<file path="src/rtl/aes_round_ctrl.sv">
// Round sequencer for the byte-serial AES datapath: owns the state register between rounds,
// steps round/width_sel, and captures the datapath result at every round boundary.
module aes_round_ctrl #(
    parameter int SUBROUNDS = 16
) (
    input  logic         clk,
    input  logic         reset,
    input  logic         start,
    input  logic [1:0]   mode,
    input  logic [127:0] block_in,
    input  logic         key_valid,
    input  logic [127:0] rd_data_out,
    output logic [3:0]   round,
    output logic [3:0]   width_sel,
    output logic [1:0]   rd_mode,
    output logic [127:0] state_out,
    output logic         busy,
    output logic         done,
    output logic [127:0] block_out
);

    typedef enum logic [1:0] {
        IDLE  = 2'd0,
        R0    = 2'd1,
        ROUND = 2'd2
    } state_t;

    localparam logic [3:0] LAST_SUB = 4'(SUBROUNDS - 1);

    state_t       state_q, state_d;
    logic [3:0]   round_q, round_d;
    logic [3:0]   width_sel_q, width_sel_d;
    logic [1:0]   mode_q, mode_d;
    logic [3:0]   nr_q, nr_d;
    logic [127:0] data_q, data_d;
    logic [127:0] block_out_q, block_out_d;
    logic         done_q, done_d;

    function automatic logic [3:0] nr_for(input logic [1:0] m);
        case (m)
            2'b00:   nr_for = 4'd10;
            2'b01:   nr_for = 4'd12;
            default: nr_for = 4'd14;
        endcase
    endfunction

    always_ff @(posedge clk) begin
        if (reset) begin
            state_q     <= IDLE;
            round_q     <= 4'd0;
            width_sel_q <= 4'd0;
            mode_q      <= 2'b00;
            nr_q        <= 4'd10;
            data_q      <= 128'd0;
            block_out_q <= 128'd0;
            done_q      <= 1'b0;
        end else begin
            state_q     <= state_d;
            round_q     <= round_d;
            width_sel_q <= width_sel_d;
            mode_q      <= mode_d;
            nr_q        <= nr_d;
            data_q      <= data_d;
            block_out_q <= block_out_d;
            done_q      <= done_d;
        end
    end

    // start is only looked at in IDLE; key_valid gates R0 and the width_sel==0 slot of every
    // round and is ignored for the rest of the sub-rounds.
    always_comb begin
        state_d     = state_q;
        round_d     = round_q;
        width_sel_d = width_sel_q;
        mode_d      = mode_q;
        nr_d        = nr_q;
        data_d      = data_q;
        block_out_d = block_out_q;
        done_d      = 1'b0;
        case (state_q)
            IDLE: begin
                round_d     = 4'd0;
                width_sel_d = 4'd0;
                if (start) begin
                    data_d  = block_in;
                    mode_d  = (mode == 2'b11) ? 2'b10 : mode;
                    nr_d    = nr_for(mode);
                    state_d = R0;
                end
            end
            R0: begin
                if (key_valid) begin
                    data_d      = rd_data_out;
                    round_d     = 4'd1;
                    width_sel_d = 4'd0;
                    state_d     = ROUND;
                end
            end
            ROUND: begin
                if (width_sel_q == 4'd0 && !key_valid) begin
                    width_sel_d = 4'd0;
                end else if (width_sel_q == LAST_SUB) begin
                    data_d      = rd_data_out;
                    width_sel_d = 4'd0;
                    if (round_q == nr_q) begin
                        block_out_d = rd_data_out;
                        done_d      = 1'b1;
                        round_d     = 4'd0;
                        state_d     = IDLE;
                    end else begin
                        round_d = round_q + 4'd1;
                    end
                end else begin
                    width_sel_d = width_sel_q + 4'd1;
                end
            end
            default: begin
                state_d     = IDLE;
                round_d     = 4'd0;
                width_sel_d = 4'd0;
            end
        endcase
    end

    assign round     = round_q;
    assign width_sel = width_sel_q;
    assign rd_mode   = mode_q;
    assign state_out = data_q;
    assign busy      = (state_q != IDLE);
    assign done      = done_q;
    assign block_out = block_out_q;

endmodule

</file>
<file path="config.mk">
export PLATFORM = ihp-sg13g2
export DESIGN_NAME = aes_round_ctrl
export DESIGN_NICKNAME = d
export VERILOG_FILES = /design/src/rtl/aes_round_ctrl.sv
export SDC_FILE = /design/constraint.sdc
export NUM_CORES = 1
export LEC_CHECK = 0
export ABC_AREA = 1
export BUFFER_PORTS_ARGS = -buffer_cell sg13g2_buf_4
export CAP_MARGIN = 20
export CORE_UTILIZATION = 50
export CTS_CLUSTER_SIZE = 5
export DETAILED_ROUTE_END_ITERATION = 7
export HOLD_SLACK_MARGIN = 0.06
export PLACE_DENSITY = 0.79
export SLEW_MARGIN = 20
export SYNTH_ARGS = -nofsm -noshare
export SYNTH_HDL_FRONTEND = slang
export SYNTH_SLANG_ARGS = --single-unit
</file>
<file path="constraint.sdc">
create_clock -name clk -period 1.55 [get_ports clk]
set_input_delay 0.31 -clock clk [delete_from_list [all_inputs] [get_ports clk]]
set_output_delay 0.31 -clock clk [all_outputs]
set_load 0.05 [all_outputs]
</file>
Word-level counts from Yosys, hierarchy flattened. Index checks and enable logic that the tools add are counted.

Flip-flop bits (word level): 273. Input bits: 262. Output and inout port bits: 268. Logic and storage cells: 60.

Add/sub/neg operators: 2. Equal/unequal tests: 11. Mux-type cells: 23. Bitwise gates (word level): 3. Reductions and logical operators: 13.

Operator list (number): $mux W128 (4); $pmux W128 S3 (1); $mux W4 (7); $pmux W4 S2 (2); $mux W2 (6); $ne A2 B2 Y1 const B (5); $reduce_and A5 Y1 (2); $add A4 B1 Y4 const B (2); $pmux W2 S3 (1); $pmux W3 S2 (1); $eq A2 B1 Y1 const B (2); $eq A2 B2 Y1 const B (2); $eq A4 B4 Y1 (1); $eq A4 B4 Y1 const B (1); $logic_not A2 Y1 (2); $logic_not A4 Y1 (1); $reduce_and A4 Y1 (1); $reduce_or A4 Y1 (1); $not A1 Y1 (3); $reduce_and A3 Y1 (1); $reduce_bool A3 Y1 (1); $reduce_and A2 Y1 (1); $reduce_bool A2 Y1 (1); $logic_and A1 B1 Y1 (1); other kinds (2) (2).

Logic depth before layout (Yosys ltp). Gate-level depths: netlist of the first run.

Depth after elaboration: 5. Mapped depth: 11. Mapped depth without buffers: 9.

Worst setup path after synthesis of the first run. No wires, ideal clock.

Path type: register -> register. Start: reg width_sel_q[0], in the netlist width_sel[0]. End: reg data_q[56], in the netlist state_out[56]. Library setup time: 118 ps. Arrival time: 1207 ps. Required time: 1432 ps. Path slack: 226 ps. Cell stages (with the launch flop): 12. Buffers on the path: 2. Cell sequence: dfrbpq_1 -> nand2_2 -> nor2_2 -> nand2_1 -> nand2_2 -> nand2_2 -> nor2_2 -> buf_4 -> buf_4 -> nand3_1 -> nand2_1 -> nor2b_1.

Longest elaborated chain between the ends: 4.

RTL lines: start: declaration (line 32) `logic [3:0] width_sel_q, width_sel_d;`; start signal: assignment (line 60) `width_sel_q <= width_sel_d;`; $logic_not A4 Y1 (line 100) `if (width_sel_q == 4'd0 && !key_valid) begin`; $logic_and A1 B1 Y1 (line 100); $ne A2 B2 Y1 (no line); $reduce_and A5 Y1 (no line) (*); end signal: assignment (line 63) `data_q <= data_d;`; end: declaration (line 35) `logic [127:0] data_q, data_d;`.

Mark *: on every way between the ends. The rest lies on a longest branch, timed or not. A chain may end at the register's enable or synchronous reset.

Final worst setup path of the first run.
Start: reg width_sel_q[2], in the netlist width_sel[2]. End: reg data_q[92], in the netlist state_out[92].

The elaborated chain is that of the path after synthesis.

==> results.md, run 1 <==
* Outcome: completed
* Register area share after synthesis at 0.536
* CTS Root Cell: buf_8
* Switching share of power at 0.268
* CP Capture Type: flop
* Synth Flop Type: dfrbpq_1
* Initial Utilization at 0.508
* Die Span X at 258 µm
* Inst Count DP at 2555
* # fillers at 2035
* Final setup margin at 0.0916 ns
* ANT nets after route at 0
* Setup WS pre-CTS at -0.0620 ns
* Syn Inst Count at 1644
* Switch Pwr at 7290 µW
* Worst hold path type: in2reg
* Per-cell routed wire length at 27.5 µm
* Final setup viols at 0
* Die height at 258 µm
* Synth warn at 1
* Antenna violations before repair at 0
* Final nets at 2884
* Die Area at 66400 µm²
* Row cnt at 58
* Crit-path max FO at 8
* Largest net degree at the start of global routing at 9
* Core region area at 48700 µm²
* Slew Limit Fails at 0
* Via count at 13874
* H-tree level count at 3
* Drt pass-1 iters at 4
* RSZ-0062 raised after global routing: true
* Clock latency on the worst-skew pair at 0.33 ns
* DRC Markers at 0
* Total CTS buffers at 64
* Netlist cell types at 23
* PwrDens at 712 nW/µm²
* First-pass GRT wire length at 106000 µm
* Comb power frac at 0.288
* Antenna cell count at 0
* Syn avg cell area at 15.1 µm²
* Worst hold slack at 0.161 ns
* Leak Pwr at 1.01 µW
* Critical path data required time at 1.74 ns
* Clock power share at 0.298
* Post-cts hold buffer count at 0
* Number of clock sinks at 271
* Startpoint Class: flop
* Detailed Place HPWL at 60200 µm
* Clock Path Buffers at 3
* Non-filler cells, final at 2623
* Worst Tran Pin Value at 0.325 ns
* Proportion of layout cells with a drive suffix above 1 at 0.262
* GRT overflow at 0
* Fmax at 686 MHz
* Slew HR at 0.870
* Int Pwr at 19900 µW
* Max Cap Viol at 0
* CTS clk-pin slew, worst paths at 0.02 ns
* Fin crit share at 0.941
* Final Skew at 0.0131 ns
* IO Count at 530
* IO buf count at 529
* Worst vdd ir at 0.0160 V
* Critical path class: reg2reg
* Drt first-iter violations at 738
* Post-synthesis cell area at 24800 µm²
* Fin crit period at 1.46 ns
* DR vias/cell at 5.29
* Final wirelength at 72000 µm
* Sequential share of power at 0.413
* Total track usage at 0.140
* Critical path arrival at 1.65 ns
* Tapcells at 0
* Max-fanout violation count at 0
* Area Growth Syn to Fin at 54.4%
* Yosys reg bits at 271
* Vias in the first global route at 14299
* CTS tree: done
* Final hold violation count at 0
* Final Total Pwr at 27200 µW
* Gpl congestion at 0.612
## cells in the mapped netlist (4+ instances only)
cell type	n	area [µm²]
nand2_2	4	43.5
a21oi_1	265	2400
nor2b_1	130	1180
nor2_1	140	1020
nand2_1	143	1040
buf_2	48	435
nand2b_1	129	1170
buf_4	26	377
dfrbpq_1	271	13300
nand3_1	133	1210
buf_1	58	421
nor3_1	6	54.4
inv_1	143	778
o21ai_1	136	1230
## per-layer routing
metal,part of all wire,global-route usage,wire (µm),up-vias
Metal2,0.50,0.334,36400,6265
Metal4,0.037,0.00600,2630,4
Metal1,-,-,-,7226
Metal3,0.46,0.229,33000,379
Metal5,0.00067,0,48,-
## power by group through the flow
stage               clock [µW]  combinational [µW]  sequential [µW]
CTS                       8130                7810            11300
detailed placement           0                7750            11300
global route              8440                8420            11300
global placement             0                7660            11300
floorplan                    0                3310            12800
finish                    8120                7850            11300
## worst paths after layout
check	depth (start not counted)	from	slack, ns	endpoint
min	3	rd_data_out[37]	0.16	block_out[37]
min reg2reg	2	rd_mode[1]	0.30	rd_mode[1]
max reg2reg	12	width_sel[2]	0.09	state_out[92]
max	12	width_sel[2]	0.09	state_out[92]
## registers in the layout (all words and copies together) (netlist names)
name       cells
block_out    128
state_out    128
round          4
width_sel      4
nr_q           2
rd_mode        2
state_q        2
done           1
## layout make-up
cell class / count / area (µm²) / area share
Clock buffer: 66 / 2780 / 0.0726
Clock inverter: 1 / 5.44 / 0.000142
Inverter: 143 / 778 / 0.0204
Multi-Input combinational cell: 1097 / 9490 / 0.248
Sequential cell: 271 / 13300 / 0.347
Tie cell: 271 / 1970 / 0.0514
Timing Repair Buffer: 774 / 9950 / 0.260
## cells by family (layout without fill, tap and decap cells)
| group | Yosys count | after routing | share of synthesized area |
|---|---|---|---|
| AOI/OAI and AO/OA | 404 | 404 | 0.148 |
| buffers and inverters | 275 | 984 | 0.0812 |
| xor gates and xnor gates | 1 | 1 | 0.000586 |
| and+or+nand+nor | 692 | 692 | 0.234 |
| DFF | 271 | 271 | 0.536 |
| other | 1 | 271 | 0.000293 |
## timing repair
item | 4_1_cts | 5_1_grt
endpoints found under the setup margin | 6 | 99
gates resized for setup | 2 | 14
pin swaps | 0 | 2
setup buffers | 0 | 1
## through the flow
stage	setup TNS, ns	instance area (µm²)	util
3_5_place_dp	-0.271	35400	0.726
5_1_grt	-0.0263	38200	0.785
6_report	0	38200	0.785
2_1_floorplan	0	26700	-
4_1_cts	0	38200	0.784
3_3_place_gp	0	35400	0.726
## critical path, cell delays in order (launching register included)
cell,delay [ns]
dfrbpq_1,0.21
inv_1,0.09
nor2_2,0.10
nand2_2,0.07
nand2_2,0.05
nand2_2,0.09
nor2_2,0.11
nand2_2,0.10
buf_8,0.12
buf_2,0.09
buf_2,0.12
nand2b_1,0.06
nor2b_1,0.12
## layout by cell type (no fill, tap or decap), types with 6 or more instances in the layout
cell type / n
inv_1: 144
a21oi_1: 264
buf_4: 539
buf_16: 56
nand2b_1: 129
nand2_1: 142
dfrbpq_1: 270
nor2b_1: 129
buf_1: 165
buf_2: 50
buf_8: 30
o21ai_1: 136
nor2_1: 139
nor3_1: 6
nand3_1: 133
tiehi: 271
Power figures use the tool's default switching activity.
==> run 2: changes to the inputs <==
ABC_CLOCK_PERIOD_IN_PS = 1200   (was not set)
CORE_UTILIZATION = 47   (was 50)
PLACE_DENSITY = 0.78   (was 0.79)
clock period = 1.2 ns   (was 1.55 ns; I/O delays follow)
==> run 2 against run 1 <==
  * The flow now finishes with violations (negative setup slack)
  * Combinational power rose by 59%
  * Largest cell class is now buffers
  * Via count rose by 12%
  * Register-to-register slack got worse by 0.27 ns
  * Highest routed layer unchanged
  * Die area rose by 5.5%
==> results.md, run 2 (synthesis gave the netlist of run 1 again) <==
* Fin crit share at 1.15 (+0.207)
* CTS clk-pin slew, worst paths at 0.02 ns (about the same)
* Total track usage at 0.145 (+0.00551)
* Number of clock sinks at 271 (unchanged)
* Final Cell Area at 43000 µm² (+12%)
* Post-cts hold buffer count at 0 (unchanged)
* Max Cap Viol at 0 (unchanged)
* CP Capture Type: flop
* Worst vdd ir at 0.0452 V (+180%)
* Outcome: complete, but fails checks
* IO Count at 530 (unchanged)
* FF-to-FF End: block_out[125]
* Metal3 Routed Length at 36500 µm (+11%)
* Worst hold slack at 0.0913 ns (-0.0694 ns)
* WL Metal4 at 5020 µm (+91%)
* GRT overflow at 0 (unchanged)
* Startpoint Class: flop
* Die Area at 70000 µm² (+5.5%)
* CTS Root Cell: buf_8
* Fin crit period at 1.38 ns (-0.0805 ns)
* IO buf count at 529 (unchanged)
* Drt first-iter violations at 1104 (+50%)
* Area Growth Syn to Fin at 73.6%
* Initial Utilization at 0.477 (-0.0314)
* Critical path class: reg2reg
* Tapcells at 0 (unchanged)
* Fmax at 726 MHz (+5.8%)
* Worst R2R Start: state_q[1]
* Commonest cells after routing, fill and taps aside: 536 x buf_4, 271 x tiehi, 262 x dfrbpq_1
* Clock latency on the worst-skew pair at 0.33 ns (about the same)
* Leak Pwr at 1.10 µW (+9.6%)
* DR vias/cell at 5.64 (+6.6%)
* Vias in the first global route at 15105 (+5.6%)
* Failing checks: negative setup slack
* First-pass GRT wire length at 116000 µm (+9.3%)
* Slew Limit Fails at 0 (unchanged)
* Max-fanout violation count at 0 (unchanged)
* Detailed Place HPWL at 61700 µm (+2.6%)
* Die height at 265 µm (+2.7%)
* Worst hold path type: in2reg
* Row cnt at 60 (+3.4%)
* Final Total Pwr at 37800 µW (+39%)
* Final setup viols at 257 (+257)
* Drt pass-1 iters at 7 (+3)
* CTS tree: done
* DRC Markers at 0 (unchanged)
* Hold Path Stages at 3 (unchanged)
* Final nets at 3008 (+4.3%)
* Gpl congestion at 0.620 (+1.2%)
* Reg-to-reg setup timing slack at -0.18 ns (-0.27 ns)
* Antenna violations before repair at 0 (unchanged)
* H-tree level count at 3 (unchanged)
* RSZ-0062 raised after global routing: true
* ANT nets after route at 0 (unchanged)
* Core region area at 51900 µm² (+6.6%)
* Antenna cell count at 0 (unchanged)
* Final hold violation count at 0 (unchanged)
* Hold worst-path end: block_out[81]
* Critical path data required time at 1.40 ns (-0.34 ns)
* Slew HR at 0.908 (+0.0376)
* Per-cell routed wire length at 31.2 µm (+13%)
* Via count at 15554 (+12%)
* Area after DPL at 36900 µm² (+4.3%)
* Largest net degree at the start of global routing at 9 (unchanged)
* Final setup margin at -0.178 ns (-0.270 ns)
* Clock Path Buffers at 3 (unchanged)
* Hold Startpoint: rd_data_out[81]
* Critical path arrival at 1.58 ns (-0.07 ns)
* Commonest non-fill, non-tap cell in the layout: buf_4
* Final Skew at 0.0140 ns (+0.000829 ns)
* Die Span X at 265 µm (+2.7%)
* Proportion of layout cells with a drive suffix above 1 at 0.322 (+0.0601)
* WL Metal2 at 44200 µm (+22%)
* Worst Tran Pin Value at 0.231 ns (-0.0943 ns)
* Crit-path max FO at 5 (-3)
* Final wirelength at 85900 µm (+19%)
* Total CTS buffers at 64 (unchanged)
* PwrDens at 879 nW/µm² (+24%)
* R2R depth at 10 (-2)
-- run 2: metrics by stage --
stage | util | setup WS [ns] | TNS [ns] | cells
6_report | 0.828 | -0.178 | -21.62 | 2758
4_1_cts | 0.799 | -0.0971 | -11.39 | 2728
3_5_place_dp | 0.711 | -0.325 | -24.64 | 2613
2_1_floorplan | - | -0.00950 | -1.03 | 1914
5_1_grt | 0.828 | -0.258 | -44.43 | 2758
3_3_place_gp | 0.709 | -0.0868 | -7.77 | 2604
-- run 2: what timing repair did --
item                                   4_1_cts  5_1_grt
gates resized for setup                    145      134
endpoints found under the hold margin        0        0
setup endpoints to repair                  253      261
pin swaps                                   18       33
setup buffers                               41       40
-- run 2: power by group --
group / switching, µW / total [µW] / internal [µW]
combinational: 6430 / 12500 / 6110
clock: 3280 / 10700 / 7430
sequential: 508 / 14600 / 14100
-- run 2: how the worst max path moves through the flow --
stage | startpoint | to | slack, ns | depth (start not counted)
3_5_place_dp | reset | state_out[14] | -0.33 | 9
4_1_cts | state_q[1] | block_out[107] | -0.1 | 10
5_1_grt | nr_q[2] | block_out[87] | -0.26 | 9
2_1_floorplan | width_sel[1] | state_out[56] | -0.01 | 11
3_3_place_gp | state_q[1] | state_out[105] | -0.09 | 11
6_report | state_q[1] | block_out[125] | -0.18 | 10
-- run 2: cell type report --
cell class | instances | area [µm²]
fillers | 1689 | 8920
clock buffers | 77 | 2860
flip-flops and latches | 271 | 13300
multi-input cells | 1097 | 9700
repair buffers | 898 | 14400
inverters | 143 | 787
clock inverters | 1 | 5.44
tie cells | 271 | 1970
-- run 2: metal layers --
metal / part of all wire / track usage / vias up
Metal3: 0.42 / 0.227 / 741
Metal4: 0.058 / 0.00462 / 15
Metal1: - / - / 7497
Metal2: 0.51 / 0.363 / 7301
Metal5: 0.0025 / 0.000448 / -
-- run 2: worst max-delay path, stage by stage (launching register included) --
cell	delay, ns
dfrbpq_1	0.18
nor2b_2	0.13
buf_2	0.10
nand3_1	0.12
nor2_2	0.14
buf_8	0.15
buf_16	0.10
buf_16	0.07
buf_16	0.06
o21ai_1	0.10
a21oi_2	0.09
==> run 3: changes to the inputs <==
--- a/config.mk
+++ b/config.mk
@@ -14,3 +14,3 @@
 export DETAILED_ROUTE_END_ITERATION = 7
-export HOLD_SLACK_MARGIN = 0.06
+export HOLD_SLACK_MARGIN = 0.08
 export PLACE_DENSITY = 0.78
==> constraint.sdc (replaced) <==
create_clock -name clk -period 1.2 [get_ports clk]
set_input_delay 0 -clock clk [delete_from_list [all_inputs] [get_ports clk]]
set_output_delay 0 -clock clk [all_outputs]
set_load 0.05 [all_outputs]
==> run 3 against run 2 <==
  * The flow still finishes with violations (negative setup slack)
  * Non-clock buffer count rose by 227
  * Via count rose by 27%
  * Routed wire length rose by 41%
  * Critical path type unchanged
  * Critical endpoint is now state_out[98]
==> results.md, run 3 (synthesis gave the netlist of run 1 again) <==
* IO Count at 530 (unchanged)
* GRT overflow at 0 (unchanged)
* Critical path arrival at 1.70 ns (+0.12 ns)
* Worst Tran Pin Value at 0.238 ns (+0.00727 ns)
* Fmax at 665 MHz (-8.4%)
* Critical path class: reg2reg
* Register Area at 13300 µm² (unchanged)
* Non-filler cells, final at 2983 (+8.2%)
* Initial Utilization at 0.477 (unchanged)
* H-tree level count at 3 (unchanged)
* Die height at 265 µm (unchanged)
* Final core utilization at 0.903 (+0.0749)
* Gpl congestion at 0.616 (-0.61%)
* PwrDens at 857 nW/µm² (-2.5%)
* Hold worst-path end: block_out[28]
* IO buf count at 529 (unchanged)
* Slew Limit Fails at 0 (unchanged)
* Drt first-iter violations at 2330 (+110%)
* Antenna violations before repair at 0 (unchanged)
* Buffers and inverters on the worst path at 3 (-2)
* First-pass GRT wire length at 150000 µm (+29%)
* Detailed Place HPWL at 62000 µm (+0.34%)
* Core region area at 51900 µm² (unchanged)
* CP Capture Type: flop
* Worst hold path type: in2reg
* Via count at 19699 (+27%)
* Critical Path Most Common Cell: nand2_2
* Clock Path Buffers at 3 (unchanged)
* Proportion of layout cells with a drive suffix above 1 at 0.308 (-0.0139)
* DRC Markers at 0 (unchanged)
* Final hold violation count at 0 (unchanged)
* Final Skew at 0.0198 ns (+0.00579 ns)
* ANT nets after route at 0 (unchanged)
* Fin crit share at 1.25 (+0.106)
* Area of the multi-input gates at 9980 µm² (+2.9%)
* CTS clk-pin slew, worst paths at 0.02 ns (about the same)
* Crit path max-delay family: simple AND/OR/NAND/NOR gates
* R2R depth at 12 (+2)
* Total CTS buffers at 64 (unchanged)
* Number of clock sinks at 271 (unchanged)
* Worst vdd ir at 0.0294 V (-35%)
* Antenna cell count at 0 (unchanged)
* Total track usage at 0.191 (+0.0456)
* Per-cell routed wire length at 40.6 µm (+30%)
* Drt pass-1 iters at 5 (-2)
* Final nets at 3235 (+7.5%)
* Area Growth Syn to Fin at 89.3%
* Clock latency on the worst-skew pair at 0.34 ns (about the same)
* Inst Count DP at 2597 (-0.61%)
* Final wirelength at 121000 µm (+41%)
* Failing checks: negative setup slack
* Hold Path Stages at 4 (+1)
* Max-fanout violation count at 0 (unchanged)
* FF-to-FF End: state_out[98]
* Die Area at 70000 µm² (unchanged)
* # fillers at 1086 (-36%)
* Reg-to-reg setup timing slack at -0.30 ns (-0.13 ns)
* DR vias/cell at 6.60 (+17%)
* Commonest non-fill, non-tap cell in the layout: buf_4
* Slew HR at 0.905 (-0.00290)
* Hold Startpoint: rd_data_out[28]
* RSZ-0062 raised after global routing: true
* Row cnt at 60 (unchanged)
* Cells along the critical path: nand2_2 -> nor2_2 -> nand2_2 -> nand2_2 -> nand2_2 -> nor2_2 -> nand2_2 -> buf_8 -> buf_16 -> buf_16 -> nand2b_1 -> nor2b_1
* CTS Root Cell: buf_8
* Leak Pwr at 1.01 µW (-8.2%)
* Worst R2R Start: width_sel[1]
* Vias in the first global route at 17828 (+18%)
* Critical path data required time at 1.39 ns (about the same)
* Largest net degree at the start of global routing at 9 (unchanged)
* Crit-path max FO at 8 (+3)
* Outcome: complete, but fails checks
* Final setup margin at -0.305 ns (-0.127 ns)
* Worst hold slack at 0.249 ns (+0.158 ns)
* Die Span X at 265 µm (unchanged)
* Crit path largest cell delay at 0.19 ns (about the same)
* Commonest cells after routing, fill and taps aside: 555 x buf_4, 271 x tiehi, 262 x dfrbpq_1
* CTS tree: done
* Tapcells at 0 (unchanged)
* Cell with the biggest individual delay on the critical path: dfrbpq_2
* Max Cap Viol at 0 (unchanged)
* Startpoint Class: flop
* Fin crit period at 1.50 ns (+0.127 ns)
* Final setup viols at 259 (+0.78%)
==> run 3: cell count changes in the layout (fill, tap and decap cells not counted), sizes merged <==
cell	change
dlygate4sd3	+261
buf	-36
==> run 3: power by group <==
group          internal [µW]  switching, µW
clock network           7420           3650
logic                   6840           7620
registers              14000            617
total                  28300          11900
==> run 3: worst max path at each step <==
stage | start | slack (ns) | depth (start not counted) | end
after detailed placement | state_q[1] | -0.21 | 9 | block_out[0]
after global placement | round[0] | -0.16 | 10 | block_out[46]
after CTS | width_sel[1] | -0.08 | 12 | state_out[102]
final | width_sel[1] | -0.30 | 12 | state_out[98]
after global routing | width_sel[0] | -0.40 | 12 | state_out[98]
after floorplan | width_sel[1] | -0.01 | 11 | state_out[56]
==> run 3: per-stage QoR <==
| step | setup WS [ns] | area, µm² | total power [µW] | TNS, ns |
|---|---|---|---|---|
| 6_report | -0.305 | 46900 | 40200 | -51.59 |
| 5_1_grt | -0.396 | 46900 | 41000 | -72.23 |
| 4_1_cts | -0.0797 | 45700 | 37800 | -9.02 |
| 3_5_place_dp | -0.208 | 36600 | 25500 | -25.00 |
| 3_3_place_gp | -0.158 | 36600 | 25300 | -14.90 |
| 2_1_floorplan | -0.00950 | 26700 | 20800 | -1.03 |
==> run 3: cell type report <==
class                   instances  share of cell area
clock buffers                  75              0.0606
repair buffers               1125               0.384
flip-flops and latches        271               0.283
multi-input cells            1097               0.213
clock inverters                 1            0.000116
tie cells                     271              0.0419
inverters                     143              0.0168
==> run 3: repair_timing <==
action                                  4_1_cts  5_1_grt
gates cloned                                  0        0
endpoints found under the setup margin      256      267
gates resized for setup                     158      158
hold endpoints to repair                    267        0
setup buffers                                33       27
pin swaps                                    13       38
hold buffers                                261        0
==> run 3: routing by layer <==
metal | vias up | wire length (µm) | global-route usage
Metal1 | 7946 | - | -
Metal2 | 9515 | 56500 | 0.494
Metal3 | 2149 | 44500 | 0.257
Metal4 | 89 | 19500 | 0.0388
Metal5 | - | 742 | 0.00149
==> run 3: worst register-to-register path, delay by kind of cell (launching register included) <==
family	cells	stage delay, ns
buffers and inverters	3	0.28
flip-flops	1	0.19
AND/OR/NAND/NOR	9	0.90
